$ cat src/rtl/enemy_lanes.sv
// enemy_lanes: multi-slot falling-car controller and renderer.
//
// Each slot runs an independent PARKED/FALLING/FROZEN machine advanced on the
// logic tick. The highest-priority (lowest index) visible car drives one shared
// external sprite ROM through a two-stage pixel pipeline.
//
// Ports:
//   clk          - pixel/system clock
//   reset        - asynchronous active-low reset
//   tick         - one-cycle logic-rate strobe
//   enable       - global spawn permission
//   spawn_req    - per-slot spawn request, sampled on tick
//   lane_x       - per-slot x position, slot i at [10i+9:10i]
//   speed        - pixels advanced per tick
//   collision    - level input, freezes falling cars
//   restart      - synchronous pulse, parks every slot
//   hcount/vcount- current VGA scan coordinates
//   rom_addr     - sprite ROM address (registered)
//   rom_data     - sprite ROM colour, valid one cycle after rom_addr
//   pos_x        - lane_x passed through
//   pos_y        - registered y per slot
//   active       - slot is FALLING or FROZEN
//   passed       - one-cycle despawn pulse per slot
//   passed_count - saturating despawn count
//   data         - pixel colour
//   data_valid   - data is an opaque enemy pixel
module enemy_lanes #(
    parameter int         NUM_ENEMIES  = 3,
    parameter int         SPRITE_W     = 80,
    parameter int         SPRITE_H     = 121,
    parameter int         SCREEN_LIMIT = 600,
    parameter int         PARK_Y       = 620,
    parameter int         H_ACTIVE     = 640,
    parameter int         V_ACTIVE     = 480,
    parameter int         ADDR_W       = 14,
    parameter logic [2:0] TRANSPARENT  = 3'b000
) (
    input  logic                      clk,
    input  logic                      reset,
    input  logic                      tick,
    input  logic                      enable,
    input  logic [NUM_ENEMIES-1:0]    spawn_req,
    input  logic [10*NUM_ENEMIES-1:0] lane_x,
    input  logic [3:0]                speed,
    input  logic                      collision,
    input  logic                      restart,
    input  logic [9:0]                hcount,
    input  logic [9:0]                vcount,
    output logic [ADDR_W-1:0]         rom_addr,
    input  logic [2:0]                rom_data,
    output logic [10*NUM_ENEMIES-1:0] pos_x,
    output logic [10*NUM_ENEMIES-1:0] pos_y,
    output logic [NUM_ENEMIES-1:0]    active,
    output logic [NUM_ENEMIES-1:0]    passed,
    output logic [7:0]                passed_count,
    output logic [2:0]                data,
    output logic                      data_valid
);

    localparam logic [1:0] PARKED  = 2'd0;
    localparam logic [1:0] FALLING = 2'd1;
    localparam logic [1:0] FROZEN  = 2'd2;

    localparam logic [10:0] LIMIT11 = 11'(SCREEN_LIMIT);
    localparam logic [10:0] SW11    = 11'(SPRITE_W);
    localparam logic [10:0] SH11    = 11'(SPRITE_H);
    localparam logic [9:0]  HACT    = 10'(H_ACTIVE);
    localparam logic [9:0]  VACT    = 10'(V_ACTIVE);

    logic [NUM_ENEMIES-1:0][1:0]        state;
    logic [NUM_ENEMIES-1:0][9:0]        y_q;
    logic [NUM_ENEMIES-1:0][10:0]       sum;
    logic [NUM_ENEMIES-1:0]             despawn;
    logic [3:0]                         n_despawn;
    logic [8:0]                         cnt_sum;
    logic [NUM_ENEMIES-1:0]             slot_hit;
    logic [NUM_ENEMIES-1:0][ADDR_W-1:0] slot_addr;
    logic                               hit_any;
    logic [ADDR_W-1:0]                  addr_next;
    logic                               hit_q;
    logic                               hit_qq;

    assign pos_x = lane_x;
    assign pos_y = y_q;

    // Despawn decision shares the 11-bit sum with the move path; restart and
    // collision both pre-empt it.
    always_comb begin
        sum       = '0;
        despawn   = '0;
        n_despawn = '0;
        active    = '0;
        for (int unsigned i = 0; i < NUM_ENEMIES; i++) begin
            sum[i]     = {1'b0, y_q[i]} + {7'd0, speed};
            despawn[i] = tick && !restart && !collision &&
                         (state[i] == FALLING) && (sum[i] >= LIMIT11);
            n_despawn  = n_despawn + {3'd0, despawn[i]};
            active[i]  = (state[i] == FALLING) || (state[i] == FROZEN);
        end
        cnt_sum = {1'b0, passed_count} + {5'd0, n_despawn};
    end

    always_ff @(posedge clk or negedge reset) begin
        if (!reset) begin
            for (int unsigned i = 0; i < NUM_ENEMIES; i++) begin
                state[i] <= PARKED;
                y_q[i]   <= 10'(PARK_Y);
            end
            passed       <= '0;
            passed_count <= '0;
        end else begin
            passed       <= despawn;
            passed_count <= cnt_sum[8] ? 8'hFF : cnt_sum[7:0];
            for (int unsigned i = 0; i < NUM_ENEMIES; i++) begin
                if (restart) begin
                    state[i] <= PARKED;
                    y_q[i]   <= 10'(PARK_Y);
                end else begin
                    case (state[i])
                        PARKED: begin
                            if (tick && enable && spawn_req[i]) begin
                                state[i] <= FALLING;
                                y_q[i]   <= '0;
                            end
                        end
                        FALLING: begin
                            if (collision) begin
                                state[i] <= FROZEN;
                            end else if (despawn[i]) begin
                                state[i] <= PARKED;
                                y_q[i]   <= 10'(PARK_Y);
                            end else if (tick) begin
                                y_q[i] <= sum[i][9:0];
                            end
                        end
                        FROZEN: ;
                        default: begin
                            state[i] <= PARKED;
                            y_q[i]   <= 10'(PARK_Y);
                        end
                    endcase
                end
            end
        end
    end

    // Per-slot hit test at 11 bits so pos + size never wraps.
    always_comb begin
        slot_hit  = '0;
        slot_addr = '0;
        for (int unsigned i = 0; i < NUM_ENEMIES; i++) begin
            slot_hit[i] = active[i] && (vcount < VACT) && (hcount < HACT) &&
                          ({1'b0, vcount} >= {1'b0, y_q[i]}) &&
                          ({1'b0, vcount} <  {1'b0, y_q[i]} + SH11) &&
                          ({1'b0, hcount} >= {1'b0, lane_x[10*i +: 10]}) &&
                          ({1'b0, hcount} <  {1'b0, lane_x[10*i +: 10]} + SW11);
            slot_addr[i] = ADDR_W'(vcount - y_q[i]) * ADDR_W'(SPRITE_W) +
                           ADDR_W'(hcount - lane_x[10*i +: 10]);
        end
    end

    // Lowest index wins on overlap.
    always_comb begin
        hit_any   = 1'b0;
        addr_next = '0;
        for (int unsigned i = 0; i < NUM_ENEMIES; i++) begin
            if (slot_hit[i] && !hit_any) begin
                hit_any   = 1'b1;
                addr_next = slot_addr[i];
            end
        end
    end

    always_ff @(posedge clk or negedge reset) begin
        if (!reset) begin
            rom_addr <= '0;
            hit_q    <= 1'b0;
            hit_qq   <= 1'b0;
        end else begin
            rom_addr <= addr_next;
            hit_q    <= hit_any;
            hit_qq   <= hit_q;
        end
    end

    // The ROM registers the address itself, so stage 2 is the ROM output gated
    // by the twice-delayed hit flag rather than another register.
    assign data       = hit_qq ? rom_data : 3'b000;
    assign data_valid = hit_qq && (rom_data != TRANSPARENT);

endmodule

$ cat config.mk
export PLATFORM = asap7
export DESIGN_NAME = enemy_lanes
export DESIGN_NICKNAME = d
export VERILOG_FILES = /design/src/rtl/enemy_lanes.sv
export SDC_FILE = /design/constraint.sdc
export NUM_CORES = 1
export LEC_CHECK = 0
export BUFFER_PORTS_ARGS = -buffer_cell BUFx4_ASAP7_75t_R
export CAP_MARGIN = 20
export CORE_ASPECT_RATIO = 0.75
export CORE_MARGIN = 2
export CORE_UTILIZATION = 60
export CORNER = WC
export CTS_CLUSTER_DIAMETER = 8
export DETAILED_ROUTE_END_ITERATION = 12
export PLACE_DENSITY = 0.93
export SYNTH_ARGS = -nofsm -noshare
export SYNTH_HDL_FRONTEND = slang
export SYNTH_SLANG_ARGS = --single-unit
$ cat constraint.sdc
# times in ps, capacitances in fF
create_clock -name clk -period 1240 [get_ports clk]
set_input_delay 0 -clock clk [delete_from_list [all_inputs] [get_ports clk]]
set_output_delay 0 -clock clk [all_outputs]
set_load 2 [all_outputs]
=== Word-level counts from Yosys, hierarchy flattened ===
Cells that the tools add are included.
W data, S select, Z words.

* Add/sub/neg operators: 21
* $mul: 3
* $lt $le $gt $ge: 17
* Equal/unequal tests: 21
* Multiplexer cells: 41
* Reduce and logical (&&, ||, !) cells: 50

{| class="wikitable"
|+ Operator list
! cell !! number
|-
| $mux W10 || 15
|-
| $pmux W10 S3 || 3
|-
| $add A10 B7 Y11 const B || 6
|-
| $lt A10 B11 Y1 || 6
|-
| $sub A10 B10 Y11 || 6
|-
| $ge A10 B10 Y1 || 6
|-
| $add A14 B14 Y14 || 3
|-
| $mul A14 B3 Y10 const B || 3
|-
| $mux W14 || 3
|-
| $add A10 B4 Y11 || 3
|-
| $ge A11 B10 Y1 const B || 3
|-
| $logic_and A1 B1 Y1 || 33
|-
| $mux W2 || 12
|-
| $ne A4 B4 Y1 const B || 6
|-
| $ne A3 B3 Y1 const B || 6
|-
| $pmux W2 S3 || 3
|-
| $reduce_and A4 Y1 || 3
|-
| $lt A10 B10 Y1 const B || 1
|-
| $lt A10 B9 Y1 const B || 1
|-
| $add A8 B3 Y9 || 1
|-
| $reduce_and A3 Y1 || 3
|-
| $mux W8 || 1
|-
| $eq A2 B1 Y1 const B || 3
|-
| $eq A2 B2 Y1 const B || 3
|-
| other kinds (9) || 20
|}

* Register bits: 63
* Bits of input ports: 66
* Output and inout port bits: 92
* Word-level logic and storage cells: 164

=== Longest topological paths before layout ===
Gate-level depths: netlist of the first run.

* Depth after elaboration: 15
* Gate-level depth with buffers: 25
* Gate-level depth less buffers: 23

=== Worst setup path after synthesis of the first run ===
Ideal clock, no wire load.

* Path kind: reg-to-reg
* Start point: register y_q, in the netlist pos_y[20]
* End point: register passed_count[2]
* Library setup time: 33.8 ps
* Arrival time: 1092.3 ps
* Required time: 1206.2 ps
* Path slack: 113.9 ps
* Stages on the path, launching flop included: 24
* Path buffers: 3
* Clock period less this slack: 1126.1 ps
* Cells stage by stage: DFFASRHQNx1 > BUFx3 > INVx1 > NAND2x1 > FAx1 > INVx1 > MAJx2 > MAJx2 > OR3x1 > OR2x2 > OA211x2 > AOI211x1 > AND3x1 > BUFx2 > FAx1 > OR2x2 > BUFx2 > FAx1 > INVx1 > OR3x1 > OR3x1 > OR2x2 > NOR2x1 > OR2x2

* Cells in the longest elaborated chain, start to end: 6

{| class="wikitable"
|+ RTL lines
! item !! line !! RTL
|-
| start: declaration || 71 || <nowiki>logic [NUM_ENEMIES-1:0][9:0] y_q;</nowiki>
|-
| start signal: indexed assignment || 107 || <nowiki>y_q[i] <= 10'(PARK_Y);</nowiki>
|-
| start signal: indexed assignment || 117 || <nowiki>y_q[i] <= 10'(PARK_Y);</nowiki>
|-
| start signal: indexed assignment || 131 || <nowiki>y_q[i] <= 10'(PARK_Y);</nowiki>
|-
| $add A10 B4 Y11 || 94 || <nowiki>sum[i] = {1'b0, y_q[i]} + {7'd0, speed};</nowiki>
|-
| $ge A11 B10 Y1 || 96 || <nowiki>(state[i] == FALLING) && (sum[i] >= LIMIT11);</nowiki>
|-
| $logic_and A1 B1 Y1 || 96 ||
|-
| via despawn[2] || 73 || <nowiki>logic [NUM_ENEMIES-1:0] despawn;</nowiki>
|-
| $add A2 B1 Y3 || 97 || <nowiki>n_despawn = n_despawn + {3'd0, despawn[i]};</nowiki>
|-
| $add A8 B3 Y9 || 100 || <nowiki>cnt_sum = {1'b0, passed_count} + {5'd0, n_despawn};</nowiki>
|-
| $mux W8 || 113 || <nowiki>passed_count <= cnt_sum[8] ? 8'hFF : cnt_sum[7:0];</nowiki>
|-
| end signal: assignment || 113 ||
|-
| end: declaration || 55 || <nowiki>output logic [7:0] passed_count,</nowiki>
|}

The timed path passes the listed nets, and every way through them passes these cells.
A chain may end at the register's enable or synchronous reset.

=== Worst setup path after layout of the first run ===
* Start point: register y_q, in the netlist pos_y[20]
* End point: register passed_count[2]

* Cells in the longest elaborated chain, start to end: 6

{| class="wikitable"
|+ RTL lines
! item !! line
|-
| $add A10 B4 Y11 || 94
|-
| $ge A11 B10 Y1 || 96
|-
| $logic_and A1 B1 Y1 || 96
|-
| $add A2 B1 Y3 || 97
|-
| $add A8 B3 Y9 || 100
|-
| $mux W8 || 113
|}

No other way between the ends.

==> results.md, run 1 <==
* Clk sinks at 63
* Overflow after GRT at 0
* Synth warn at 1
* WP depth at 20
* Fin crit share at 0.967
* Worst setup margin at a little over 40 ps
* GP Congestion at between 0.5 and 0.6
* R2r setup slk at just over 40 ps
* Adder-cell share of the synthesized area at 0.107
* DRC at 0
* RR Startpoint: pos_y[20]
* CP max stage delay at 129 ps
* Critical Path End: passed_count[2]
* Routed wl M4 at around 640 µm
* Xor/xnor share of the synthesized area at 0.175
* Syn Inst Count at 1,365
* Buffers on Ports at about 160
* Worst Skew at about 7.5 ps
* Die W at approximately 23 µm
* Most numerous cell in the Yosys netlist: INVx1
* Status: completed
* Rel. slew slack at 0.229
* Simple-gate portion of the synthesized area at 0.194
* TritonCTS buffer count at 9
* Compound-Gate Fraction of Synth Area at 0.278
* Place WS at just over 60 ps
* Final Hold Viols at 0
* Crit path max fanout at 7
* Routed vias/inst at 8.30
* Dominant cell type by area after synthesis: DFFASRHQNx1
* Critical path's slowest cell: DFFASRHQNx1
* Crit path top cell by count: OR2x2
* CTS H-tree depth at 3
* Pleak at about 2000 nW
* Synth unique cells at between 40 and 50
* Layout fillers at between 1,000 and 1,500
* Max cap viols at 0
* Crit path cell chain: INVx1, NAND2x1, FAx1, INVx1, MAJx2, MAJx2, OR3x1, OR2x2, OA211x2, AOI211x1, AND3x1, FAx1, OR2x2, FAx1, INVx1, OR3x1, OR3x1, OR2x2, NOR2x1, OR2x2
* Vias at 13,400
* ANT cells at 0
* Synth area leaders: DFFASRHQNx1 15%, XNOR2x2 13%, MAJx2 5.6%
* First-pass GRT wire length at between 6000 and 7000 µm
* CP startpoint: pos_y[20]
* Pins over their slew limit at 0
* Largest family of logic cells by synthesized area: compound AO/OA/AOI/OAI gates
* Chip height at 18.3 µm
* RSZ-0062 raised after global routing: no
* Overall power at 0.000362 W
* DRT M2 WL at ~1300 µm
* Critical Path RT at roughly 1300 ps
* Most used DFF post-synth: DFFASRHQNx1
* Endpoint type of the worst setup path: flop
* Worst-Skew Late Latency at 98 ps
* CP top delay family: simple AND/OR/NAND/NOR gates
* Power density over the cells at 2000 nW/µm²
* R2R depth at 20
* CP arrival at 1269 ps
* Post-synth top cells: 162 x INVx1, 131 x XNOR2x2, 108 x BUFx2
* CTS tree: done
* Ys async rst share at 1.00
* Avg Cell Area, Syn at between 0.1 and 0.15 µm²
* GRT Resource Usage Total at 0.109
* Area Growth Syn to Fin at 10.0%
* Initial drt markers at ~460
* Clock slew at reported path FFs at 35 ps
* Root Buffer Master: BUFx4
* CTS max path bufs at 2
* Peak Freq at ~0.83 GHz
* Setup TNS at 0 ps
* Critical register-to-register path endpoint: passed_count[2]
* Final Hold Slack at ~4.7 ps
* Buffer and inverter count on the worst path at 3
* ANT nets after route at 0
* Hold Startpoint: lane_x[12]
* # rows at 52
* Largest net degree at the start of global routing at slightly above 40
* Final Setup Violations at 0
* Final nets at between 1,500 and 2,000
* 1st-pass router iterations at 4
* Hold WC Path Type: in -> reg
* DR WL/cell at 2.44 µm
* Share of the synthesized area in the top cell type at 0.145
* Seq cells post-synth at 63
* Placeable Area at 267 µm²
* Post-Syn Area at between 150 and 200 µm²
* Kind of critical path: reg -> reg
* Sequential share of the synthesized area at 0.145
* M3 Wirelength at approximately 1900 µm
* Vias in the first global route at 11,800
* DP HPWL at 3170 µm
* Startpoint Class: flop
* Period minus WS final at roughly 1200 ps
* Least-Margin Pin Slew at roughly 250 ps
* Die area at approximately 420 µm²
* Share of cells above drive strength 1 at 0.450
* I/O pins at 158
* Routed WL at 3940 µm
* Initial core utilization at 0.616
* Peak VDD IR at 0.00124 V
[layer usage]
metal,global-route usage,share of wire,vias up
M7,0,0,-
M6,0,0,0
M5,0.0280,0.040,0
M4,0.0331,0.16,155
M3,0.210,0.47,1162
M2,0.259,0.33,7260
M1,-,-,4833
[cells in the final DEF, fill, tap and decap left out, types with 4 or more instances in the layout]
| cell type | instances |
|---|---|
| BUFx4 | 166 |
| AO22x1 | 24 |
| AO221x1 | 26 |
| AOI211x1 | 9 |
| AO222x2 | 5 |
| OA211x2 | 34 |
| DFFASRHQNx1 | 63 |
| BUFx2 | 34 |
| OR3x1 | 47 |
| OA21x2 | 53 |
| FAx1 | 41 |
| AOI21x1 | 20 |
| AND3x1 | 48 |
| OAI22x1 | 5 |
| AOI221x1 | 4 |
| XNOR2x2 | 131 |
| AND4x1 | 24 |
| AO32x1 | 21 |
| INVx1 | 162 |
| OAI21x1 | 29 |
| NOR2x1 | 39 |
| AO211x2 | 5 |
| MAJx2 | 70 |
| OA22x2 | 15 |
| AOI22x1 | 9 |
| OA31x2 | 4 |
| NAND2x1 | 62 |
| AO21x1 | 104 |
| XOR2x2 | 46 |
| TIEHIx1 | 63 |
| OR2x2 | 39 |
| AO31x2 | 10 |
| AND2x2 | 57 |
| OR5x1 | 6 |
| NAND3x1 | 4 |
| OR4x1 | 6 |
| AND5x1 | 7 |
| NOR3x1 | 6 |
[power by group]
part           internal [W]  switching, W
combinational      0.000152      0.000132
clock             0.0000144     0.0000205
sequential        0.0000342    0.00000732
total              0.000200      0.000160
[timing repair]
action / in CTS / in global routing
endpoints found under the setup margin: 0 / 6
hold buffers: 29 / 0
setup buffers: 0 / 1
hold endpoints to repair: 55 / 0
[worst reg2reg max path: stages (launching register included)]
cell and delay [ps]:
DFFASRHQNx1 129, INVx1 47, NAND2x1 26, FAx1 53
INVx1 29, MAJx2 47, MAJx2 54, OR3x1 63
OR2x2 53, OA211x2 61, AOI211x1 38, AND3x1 73
FAx1 101, OR2x2 55, FAx1 56, INVx1 29
OR3x1 62, OR3x1 61, OR2x2 48, NOR2x1 40
OR2x2 47
[registers in the layout, summed over array words and instances (netlist names)]
signal	cells
hit_q	1
hit_qq	1
passed	3
passed_count	8
pos_y	30
rom_addr	14
state	6
[worst min-delay path by stage]
stage / endpoint / slack [ps] / depth (start not counted)
global route: rom_addr[2] / 0.9 / 4
finish: rom_addr[2] / 5 / 4
CTS: rom_addr[2] / 1 / 4
global placement: pos_y[17] / 42 / 1
floorplan: pos_y[12] / -43 / 0
detailed placement: pos_y[17] / 42 / 1
[stage by stage]
stage                     instance area [µm²]  std cells  utilization
after floorplan                           167       1427            -
after global placement                    177       1569        0.663
after detailed placement                  177       1569        0.663
after CTS                                 181       1614        0.678
after global routing                      181       1615        0.678
final                                     181       1615        0.678
[final cells by class]
class / instances / area (µm²) / area share
timing repair buffer: 192 / 18.6 / 0.103
clock buffer: 10 / 1.09 / 0.00604
tap: 104 / 3.03 / 0.0168
sequential: 63 / 23.9 / 0.132
inverter: 163 / 7.14 / 0.0395
tie: 63 / 2.76 / 0.0152
multi-input combinational: 1014 / 124 / 0.684
clock inverter: 6 / 0.539 / 0.00298
[kinds of logic (layout without fill, tap and decap cells)]
logic type | Yosys count | count (layout)
and+or+nand+nor | 346 | 346
adders and majority gates | 111 | 111
xor gates and xnor gates | 179 | 179
DFF | 63 | 63
other | 1 | 63
AOI/OAI and AO/OA | 378 | 378
buffers and inverters | 287 | 371
(Power assumes the default switching activity.)
==> run 2, diff against run 1 <==
--- a/config.mk
+++ b/config.mk
@@ -9,11 +9,11 @@
 export CAP_MARGIN = 20
 export CORE_ASPECT_RATIO = 0.75
 export CORE_MARGIN = 2
-export CORE_UTILIZATION = 60
+export CORE_UTILIZATION = 50
 export CORNER = WC
 export CTS_CLUSTER_DIAMETER = 8
 export DETAILED_ROUTE_END_ITERATION = 12
-export PLACE_DENSITY = 0.93
+export PLACE_DENSITY = 0.82
 export SYNTH_ARGS = -nofsm -noshare
 export SYNTH_HDL_FRONTEND = slang
 export SYNTH_SLANG_ARGS = --single-unit
==> run 2 against run 1 <==
Against the previous run: via count decreased by 1.3%; die area up 16%; clock power grew 6.9%; largest cell class unchanged; highest routed layer unchanged.
==> results.md, run 2 (synthesis gave the netlist of run 1 again) <==
* Largest register FFs at 30 (unchanged)
* Power density over the cells at 2000 nW/µm² (about the same)
* I/O pins at 158 (unchanged)
* Peak VDD IR at 0.000886 V (-29%)
* Share of cells above drive strength 1 at 0.451 (+0.00109)
* M3 Wirelength at 1880 µm (+0.86%)
* Hold WC Path Type: in -> reg
* Routed vias/inst at 8.13 (-2.1%)
* Final Hold Viols at 0 (unchanged)
* RR Startpoint: pos_y[20]
* Routed wl M4 at 603 µm (-5.5%)
* CTS max path bufs at 2 (unchanged)
* Vias at 13,200 (-1.3%)
* Critical register-to-register path endpoint: passed_count[2]
* RSZ-0062 raised after global routing: no
* CTS tree: done
* CP max stage delay at 135 ps (+6 ps)
* CTS H-tree depth at 3 (unchanged)
* DRT M2 WL at 1490 µm (+16%)
* Sw Pwr at 0.000159 W (-0.53%)
* Critical path's slowest cell: DFFASRHQNx1
* Pint at 0.000202 W (+1.1%)
* Critical Path RT at 1308 ps (about the same)
* # rows at 57 (+9.6%)
* Final Setup Violations at 0 (unchanged)
* R2R depth at 20 (unchanged)
* CP arrival at 1247 ps (-22 ps)
* Status: completed
* Worst-Skew Late Latency at 98 ps (about the same)
* Resized Gates After CTS at 0
* DR WL/cell at 2.49 µm (+2.0%)
* GP Congestion at 0.602 (+1.3%)
* Comb power frac at 0.786 (-0.002)
* R2r setup slk at 61 ps (+21 ps)
* Commonest non-fill, non-tap cell in the layout: BUFx4
* Part of the power in registers at 0.112 (-0.003)
* Peak Freq at 0.848 GHz (+1.8%)
* Vias in the first global route at 11,600 (-1.9%)
* Kind of critical path: reg -> reg
* Fin crit share at 0.951 (-0.0167)
* 1st-pass router iterations at 6 (+2)
* Period minus WS final at 1179 ps (-20.6 ps)
* Root Buffer Master: BUFx4
* Crit path cell chain: INVx1, NAND2x1, FAx1, INVx1, MAJx2, MAJx2, OR3x1, OR2x2, OA211x2, AOI211x1, AND3x1, FAx1, OR2x2, FAx1, INVx1, OR3x1, OR3x1, OR2x2, NOR2x1, OR2x2
* Least-Margin Pin Slew at 254 ps (+7.89 ps)
* DP HPWL at 3270 µm (+3.2%)
* Cell Area, Placed at 178 µm² (+0.37%)
* Final instance area at 182 µm² (+0.43%)
* Max cap viols at 0 (unchanged)
* Startpoint Class: flop
* Setup TNS at 0 ps (unchanged)
* Layout fillers at 1,603 (+27%)
* Placeable Area at 321 µm² (+20%)
* ANT nets after route at 0 (unchanged)
* CP startpoint: pos_y[20]
* Crit path max fanout at 7 (unchanged)
* Initial core utilization at 0.512 (-0.104)
* Critical Path End: passed_count[2]
* Initial drt markers at 465 (+1.3%)
* Setup Fix Bufs, Post-CTS at 0 (unchanged)
* Largest net degree at the start of global routing at 41 (unchanged)
* Clock slew at reported path FFs at 38 ps (+3 ps)
* Hold Buf Count CTS at 27 (-6.9%)
* Die W at 24.9 µm (+7.9%)
* Rel. slew slack at 0.205 (-0.0247)
* Chip height at 19.7 µm (+7.5%)
* Pins over their slew limit at 0 (unchanged)
* First-pass GRT wire length at 6260 µm (+2.5%)
* Endpoint type of the worst setup path: flop
* Clk sinks at 63 (unchanged)
* Buffers on Ports at 157 (unchanged)
* Area Growth Syn to Fin at 10.5%
* Overflow after GRT at 0 (unchanged)
* TritonCTS buffer count at 9 (unchanged)
* DRC at 0 (unchanged)
* Routed WL at 4050 µm (+2.8%)
* Worst Skew at 6.74 ps (-0.725 ps)
* Clock power frac at 0.103 (+0.006)
* ANT cells at 0 (unchanged)
* Crit path top cell by count: OR2x2
* Die area at 491 µm² (+16%)
* Final nets at 1,616 (+0.19%)
* Most frequent cells in the layout: 166 x BUFx4, 162 x INVx1, 131 x XNOR2x2
* GRT Resource Usage Total at 0.0972 (-0.0115)
* Pleak at 1970 nW (+0.27%)
* Net Sw Frac at 0.437 (-0.00395)
[run 2: final cells by class]
class	count	area [µm²]	area share
repair buffers	195	18.8	0.103
multi-input cells	1014	124	0.681
tie cells	63	2.76	0.0152
inverters	163	7.14	0.0393
flip-flops and latches	63	23.9	0.131
clock buffers	11	1.30	0.00714
clock inverters	5	0.671	0.00369
well taps	114	3.32	0.0183
[run 2: critical path, delay by kind of cell (launching register included)]
family	cells	cell delay, ps
flip-flops	1	135
AO/OA/AOI/OAI	2	96
buffers and inverters	3	99
adder cells (fa/ha/maj)	5	306
AND/OR/NAND/NOR	10	511
[run 2: worst min path at each step]
| stage | from | depth (start not counted) | end |
|---|---|---|---|
| after floorplan | reset | 0 | pos_y[12] |
| after global placement | reset | 1 | pos_y[7] |
| after detailed placement | reset | 1 | pos_y[8] |
| after CTS | reset | 3 | pos_y[24] |
| after global routing | lane_x[12] | 4 | rom_addr[2] |
| final | lane_x[12] | 4 | rom_addr[2] |
[run 2: metrics by stage]
stage / utilization / setup WS (ps) / std cells / total power (W) / hold slack [ps]
global placement: 0.554 / 103 / 1584 / 0.000321 / 34.2
finish: 0.566 / 61.2 / 1628 / 0.000363 / 8.36
CTS: 0.566 / 68.1 / 1627 / 0.000363 / 1.08
global route: 0.566 / 15.1 / 1628 / 0.000378 / 0.396
floorplan: - / 114 / 1427 / 0.000292 / -42.8
detailed placement: 0.554 / 73.8 / 1584 / 0.000324 / 34.4
[run 2: metal layers]
metal,part of all wire,track usage,vias up
M1,-,-,4837
M2,0.37,0.238,7326
M3,0.46,0.185,975
M4,0.15,0.0360,92
M5,0.019,0.0144,0
M6,0,0,0
M7,0,0,-
[run 2: power groups by stage]
| stage | Combinational (W) | Clock (W) | Sequential [W] |
|---|---|---|---|
| after global placement | 0.000279 | 0 | 0.0000413 |
| after floorplan | 0.000255 | 0 | 0.0000368 |
| final | 0.000285 | 0.0000373 | 0.0000405 |
| after global routing | 0.000298 | 0.0000398 | 0.0000408 |
| after CTS | 0.000285 | 0.0000381 | 0.0000404 |
| after detailed placement | 0.000283 | 0 | 0.0000413 |
==> run 3, diff against run 2 <==
==> config.mk (replaced) <==
export PLATFORM = asap7
export DESIGN_NAME = enemy_lanes
export DESIGN_NICKNAME = d
export VERILOG_FILES = /design/src/rtl/enemy_lanes.sv
export SDC_FILE = /design/constraint.sdc
export NUM_CORES = 1
export LEC_CHECK = 0
export BUFFER_PORTS_ARGS = -buffer_cell BUFx2_ASAP7_75t_R
export CAP_MARGIN = 20
export CELL_PAD_IN_SITES_DETAIL_PLACEMENT = 1
export CELL_PAD_IN_SITES_GLOBAL_PLACEMENT = 1
export CORE_ASPECT_RATIO = 0.75
export CORE_MARGIN = 2
export CORE_UTILIZATION = 47
export CORNER = WC
export CTS_CLUSTER_DIAMETER = 8
export DETAILED_ROUTE_END_ITERATION = 12
export PLACE_DENSITY = 0.94
export SYNTH_ARGS = -nofsm -noshare
export SYNTH_HDL_FRONTEND = slang
export SYNTH_SLANG_ARGS = --single-unit
==> run 3 against run 2 <==
Against the previous run: worst setup slack got worse by 10 ps; via count rose by 2.5%; first-iteration DRC count fell by 30%; count of clock-buffer cells in the layout fell by 1; critical endpoint unchanged.
==> results.md, run 3 (synthesis gave the netlist of run 1 again) <==
* Power density over the cells at 2110 nW/µm² (+5.3%)
* Peak VDD IR at 0.00132 V (+49%)
* Endpoint type of the worst setup path: flop
* Placeable Area at 342 µm² (+6.7%)
* Fin crit share at 0.959 (+0.00810)
* Overflow after GRT at 0 (unchanged)
* CTS max path bufs at 2 (unchanged)
* RSZ-0062 raised after global routing: no
* M4 Resource Use GR at 0.0233 (-0.0127)
* ANT cells at 0 (unchanged)
* Worst-Skew Late Latency at 81 ps (-17 ps)
* Pleak at 1810 nW (-8.3%)
* 1st-pass router iterations at 4 (-2)
* Clock slew at reported path FFs at 26 ps (-13 ps)
* Setup Fix Bufs, Post-CTS at 0 (unchanged)
* First-pass GRT wire length at 6860 µm (+9.6%)
* Buffers on Ports at 157 (unchanged)
* Period minus WS final at 1189 ps (+10.0 ps)
* Resized Gates After CTS at 0 (unchanged)
* GP Congestion at 0.598 (-0.60%)
* ANT nets after route at 0 (unchanged)
* Layout fillers at 2,443 (+52%)
* Least-Margin Pin Slew at 244 ps (-10.8 ps)
* GRT Resource Usage Total at 0.102 (+0.00447)
* RR Startpoint: pos_y[20]
* Initial core utilization at 0.480 (-0.0323)
* Root Buffer Master: BUFx8
* Die area at 517 µm² (+5.2%)
* Critical Path End: passed_count[2]
* R2r setup slk at 51 ps (-10 ps)
* Routed WL at 4480 µm (+11%)
* Peak Freq at 0.841 GHz (-0.84%)
* # rows at 59 (+3.5%)
* Vias in the first global route at 12,500 (+7.6%)
* Area Growth Syn to Fin at 7.63%
* Share of cells above drive strength 1 at 0.446 (-0.00475)
* DP Cell Count at 1,588 (+0.25%)
* CTS tree: done
* Die W at 25.6 µm (+2.6%)
* Startpoint Class: flop
* Kind of critical path: reg -> reg
* Largest register FFs at 30 (unchanged)
* Vias at 13,600 (+2.5%)
* Clk sinks at 63 (unchanged)
* Most frequent cells in the layout: 181 x BUFx2, 162 x INVx1, 131 x XNOR2x2
* Grt M2 use at 0.240 (+0.00126)
* Rel. slew slack at 0.239 (+0.0338)
* Worst Skew at 5.89 ps (-0.850 ps)
* Hold WC Path Type: in -> reg
* Initial drt markers at 325 (-30%)
* Chip height at 20.2 µm (+2.5%)
* DR WL/cell at 2.77 µm (+11%)
* Crit path max fanout at 7 (unchanged)
* I/O pins at 158 (unchanged)
* TritonCTS buffer count at 9 (unchanged)
* CTS H-tree depth at 3 (unchanged)
* Max cap viols at 0 (unchanged)
* Critical register-to-register path endpoint: passed_count[2]
* Routed vias/inst at 8.38 (+3.1%)
* Final nets at 1,603 (-0.80%)
* DP HPWL at 3540 µm (+8.2%)
* Final Hold Viols at 0 (unchanged)
* Setup TNS at 0 ps (unchanged)
* Fin cells at 1,619 (-0.55%)
* Critical Path RT at 1292 ps (-16 ps)
* DRC at 0 (unchanged)
* Grt peak-use layer: M2
* Final Setup Violations at 0 (unchanged)
* Pins over their slew limit at 0 (unchanged)
* GR Util M3 at 0.206 (+0.0210)
* Largest net degree at the start of global routing at 34 (-17%)
* CP arrival at 1241 ps (-6 ps)
* Commonest non-fill, non-tap cell in the layout: BUFx2
* Status: completed
* R2R depth at 20 (unchanged)
* CP startpoint: pos_y[20]
[run 3: cell types whose count changed in the layout (fill, tap and decap cells not counted), sizes merged]
cell and change:
BUF -14, INV +1
[run 3: worst min path at each step]
stage | startpoint | end | slack [ps] | cells past startpoint
detailed placement | reset | rom_addr[6] | 45 | 1
CTS | enable | state[0] | 2 | 4
global placement | reset | rom_addr[6] | 44 | 1
floorplan | reset | pos_y[12] | -43 | 0
global route | spawn_req[2] | state[4] | 3 | 4
finish | tick | state[0] | 5 | 4
[run 3: worst max-delay path: stages, from the launching register on]
cell	delay [ps]
DFFASRHQNx1	127
INVx1	44
NAND2x1	25
FAx1	55
INVx1	32
MAJx2	48
MAJx2	53
OR3x1	64
OR2x2	54
OA211x2	62
AOI211x1	37
AND3x1	65
FAx1	96
OR2x2	55
FAx1	57
INVx1	26
OR3x1	60
OR3x1	61
OR2x2	49
NOR2x1	41
OR2x2	45
[run 3: layout make-up]
class	count	area, µm²	share of cell area
Inverter	163	7.14	0.0404
Multi-Input combinational cell	1014	124	0.700
Tie cell	63	2.76	0.0156
Timing Repair Buffer	182	13.3	0.0751
Clock inverter	6	0.831	0.00470
Clock buffer	10	1.78	0.0101
Tap cell	118	3.44	0.0194
Sequential cell	63	23.9	0.135
[run 3: per-stage QoR]
stage	hold WS, ps	total power [W]	instance area [µm²]	utilization	setup slack, ps
floorplan	-42.8	0.000292	167	-	114
global placement	43.7	0.000317	173	0.506	100
detailed placement	44.6	0.000323	173	0.506	69.6
CTS	1.76	0.000372	177	0.517	61.1
global route	2.93	0.000388	177	0.517	20.9
finish	4.72	0.000373	177	0.517	51.1
[run 3: power breakdown]
| group | switching [W] | leakage, nW | internal [W] |
|---|---|---|---|
| registers | 0.00000750 | 131 | 0.0000344 |
| clock network | 0.0000232 | 44.7 | 0.0000244 |
| logic | 0.000134 | 1630 | 0.000147 |
[run 3: repair_timing]
action | CTS | global route
hold buffers | 15 | 0
setup endpoints to repair | 0 | 0
hold endpoints to repair | 43 | 0
[run 3: metal layers]
layer | wire length, µm | vias up | share of wire
M5 | 187 | 6 | 0.042
M1 | - | 4811 | -
M3 | 2200 | 977 | 0.49
M4 | 519 | 160 | 0.12
M7 | 0 | - | 0
M2 | 1580 | 7610 | 0.35
M6 | 4 | 0 | 0.00089
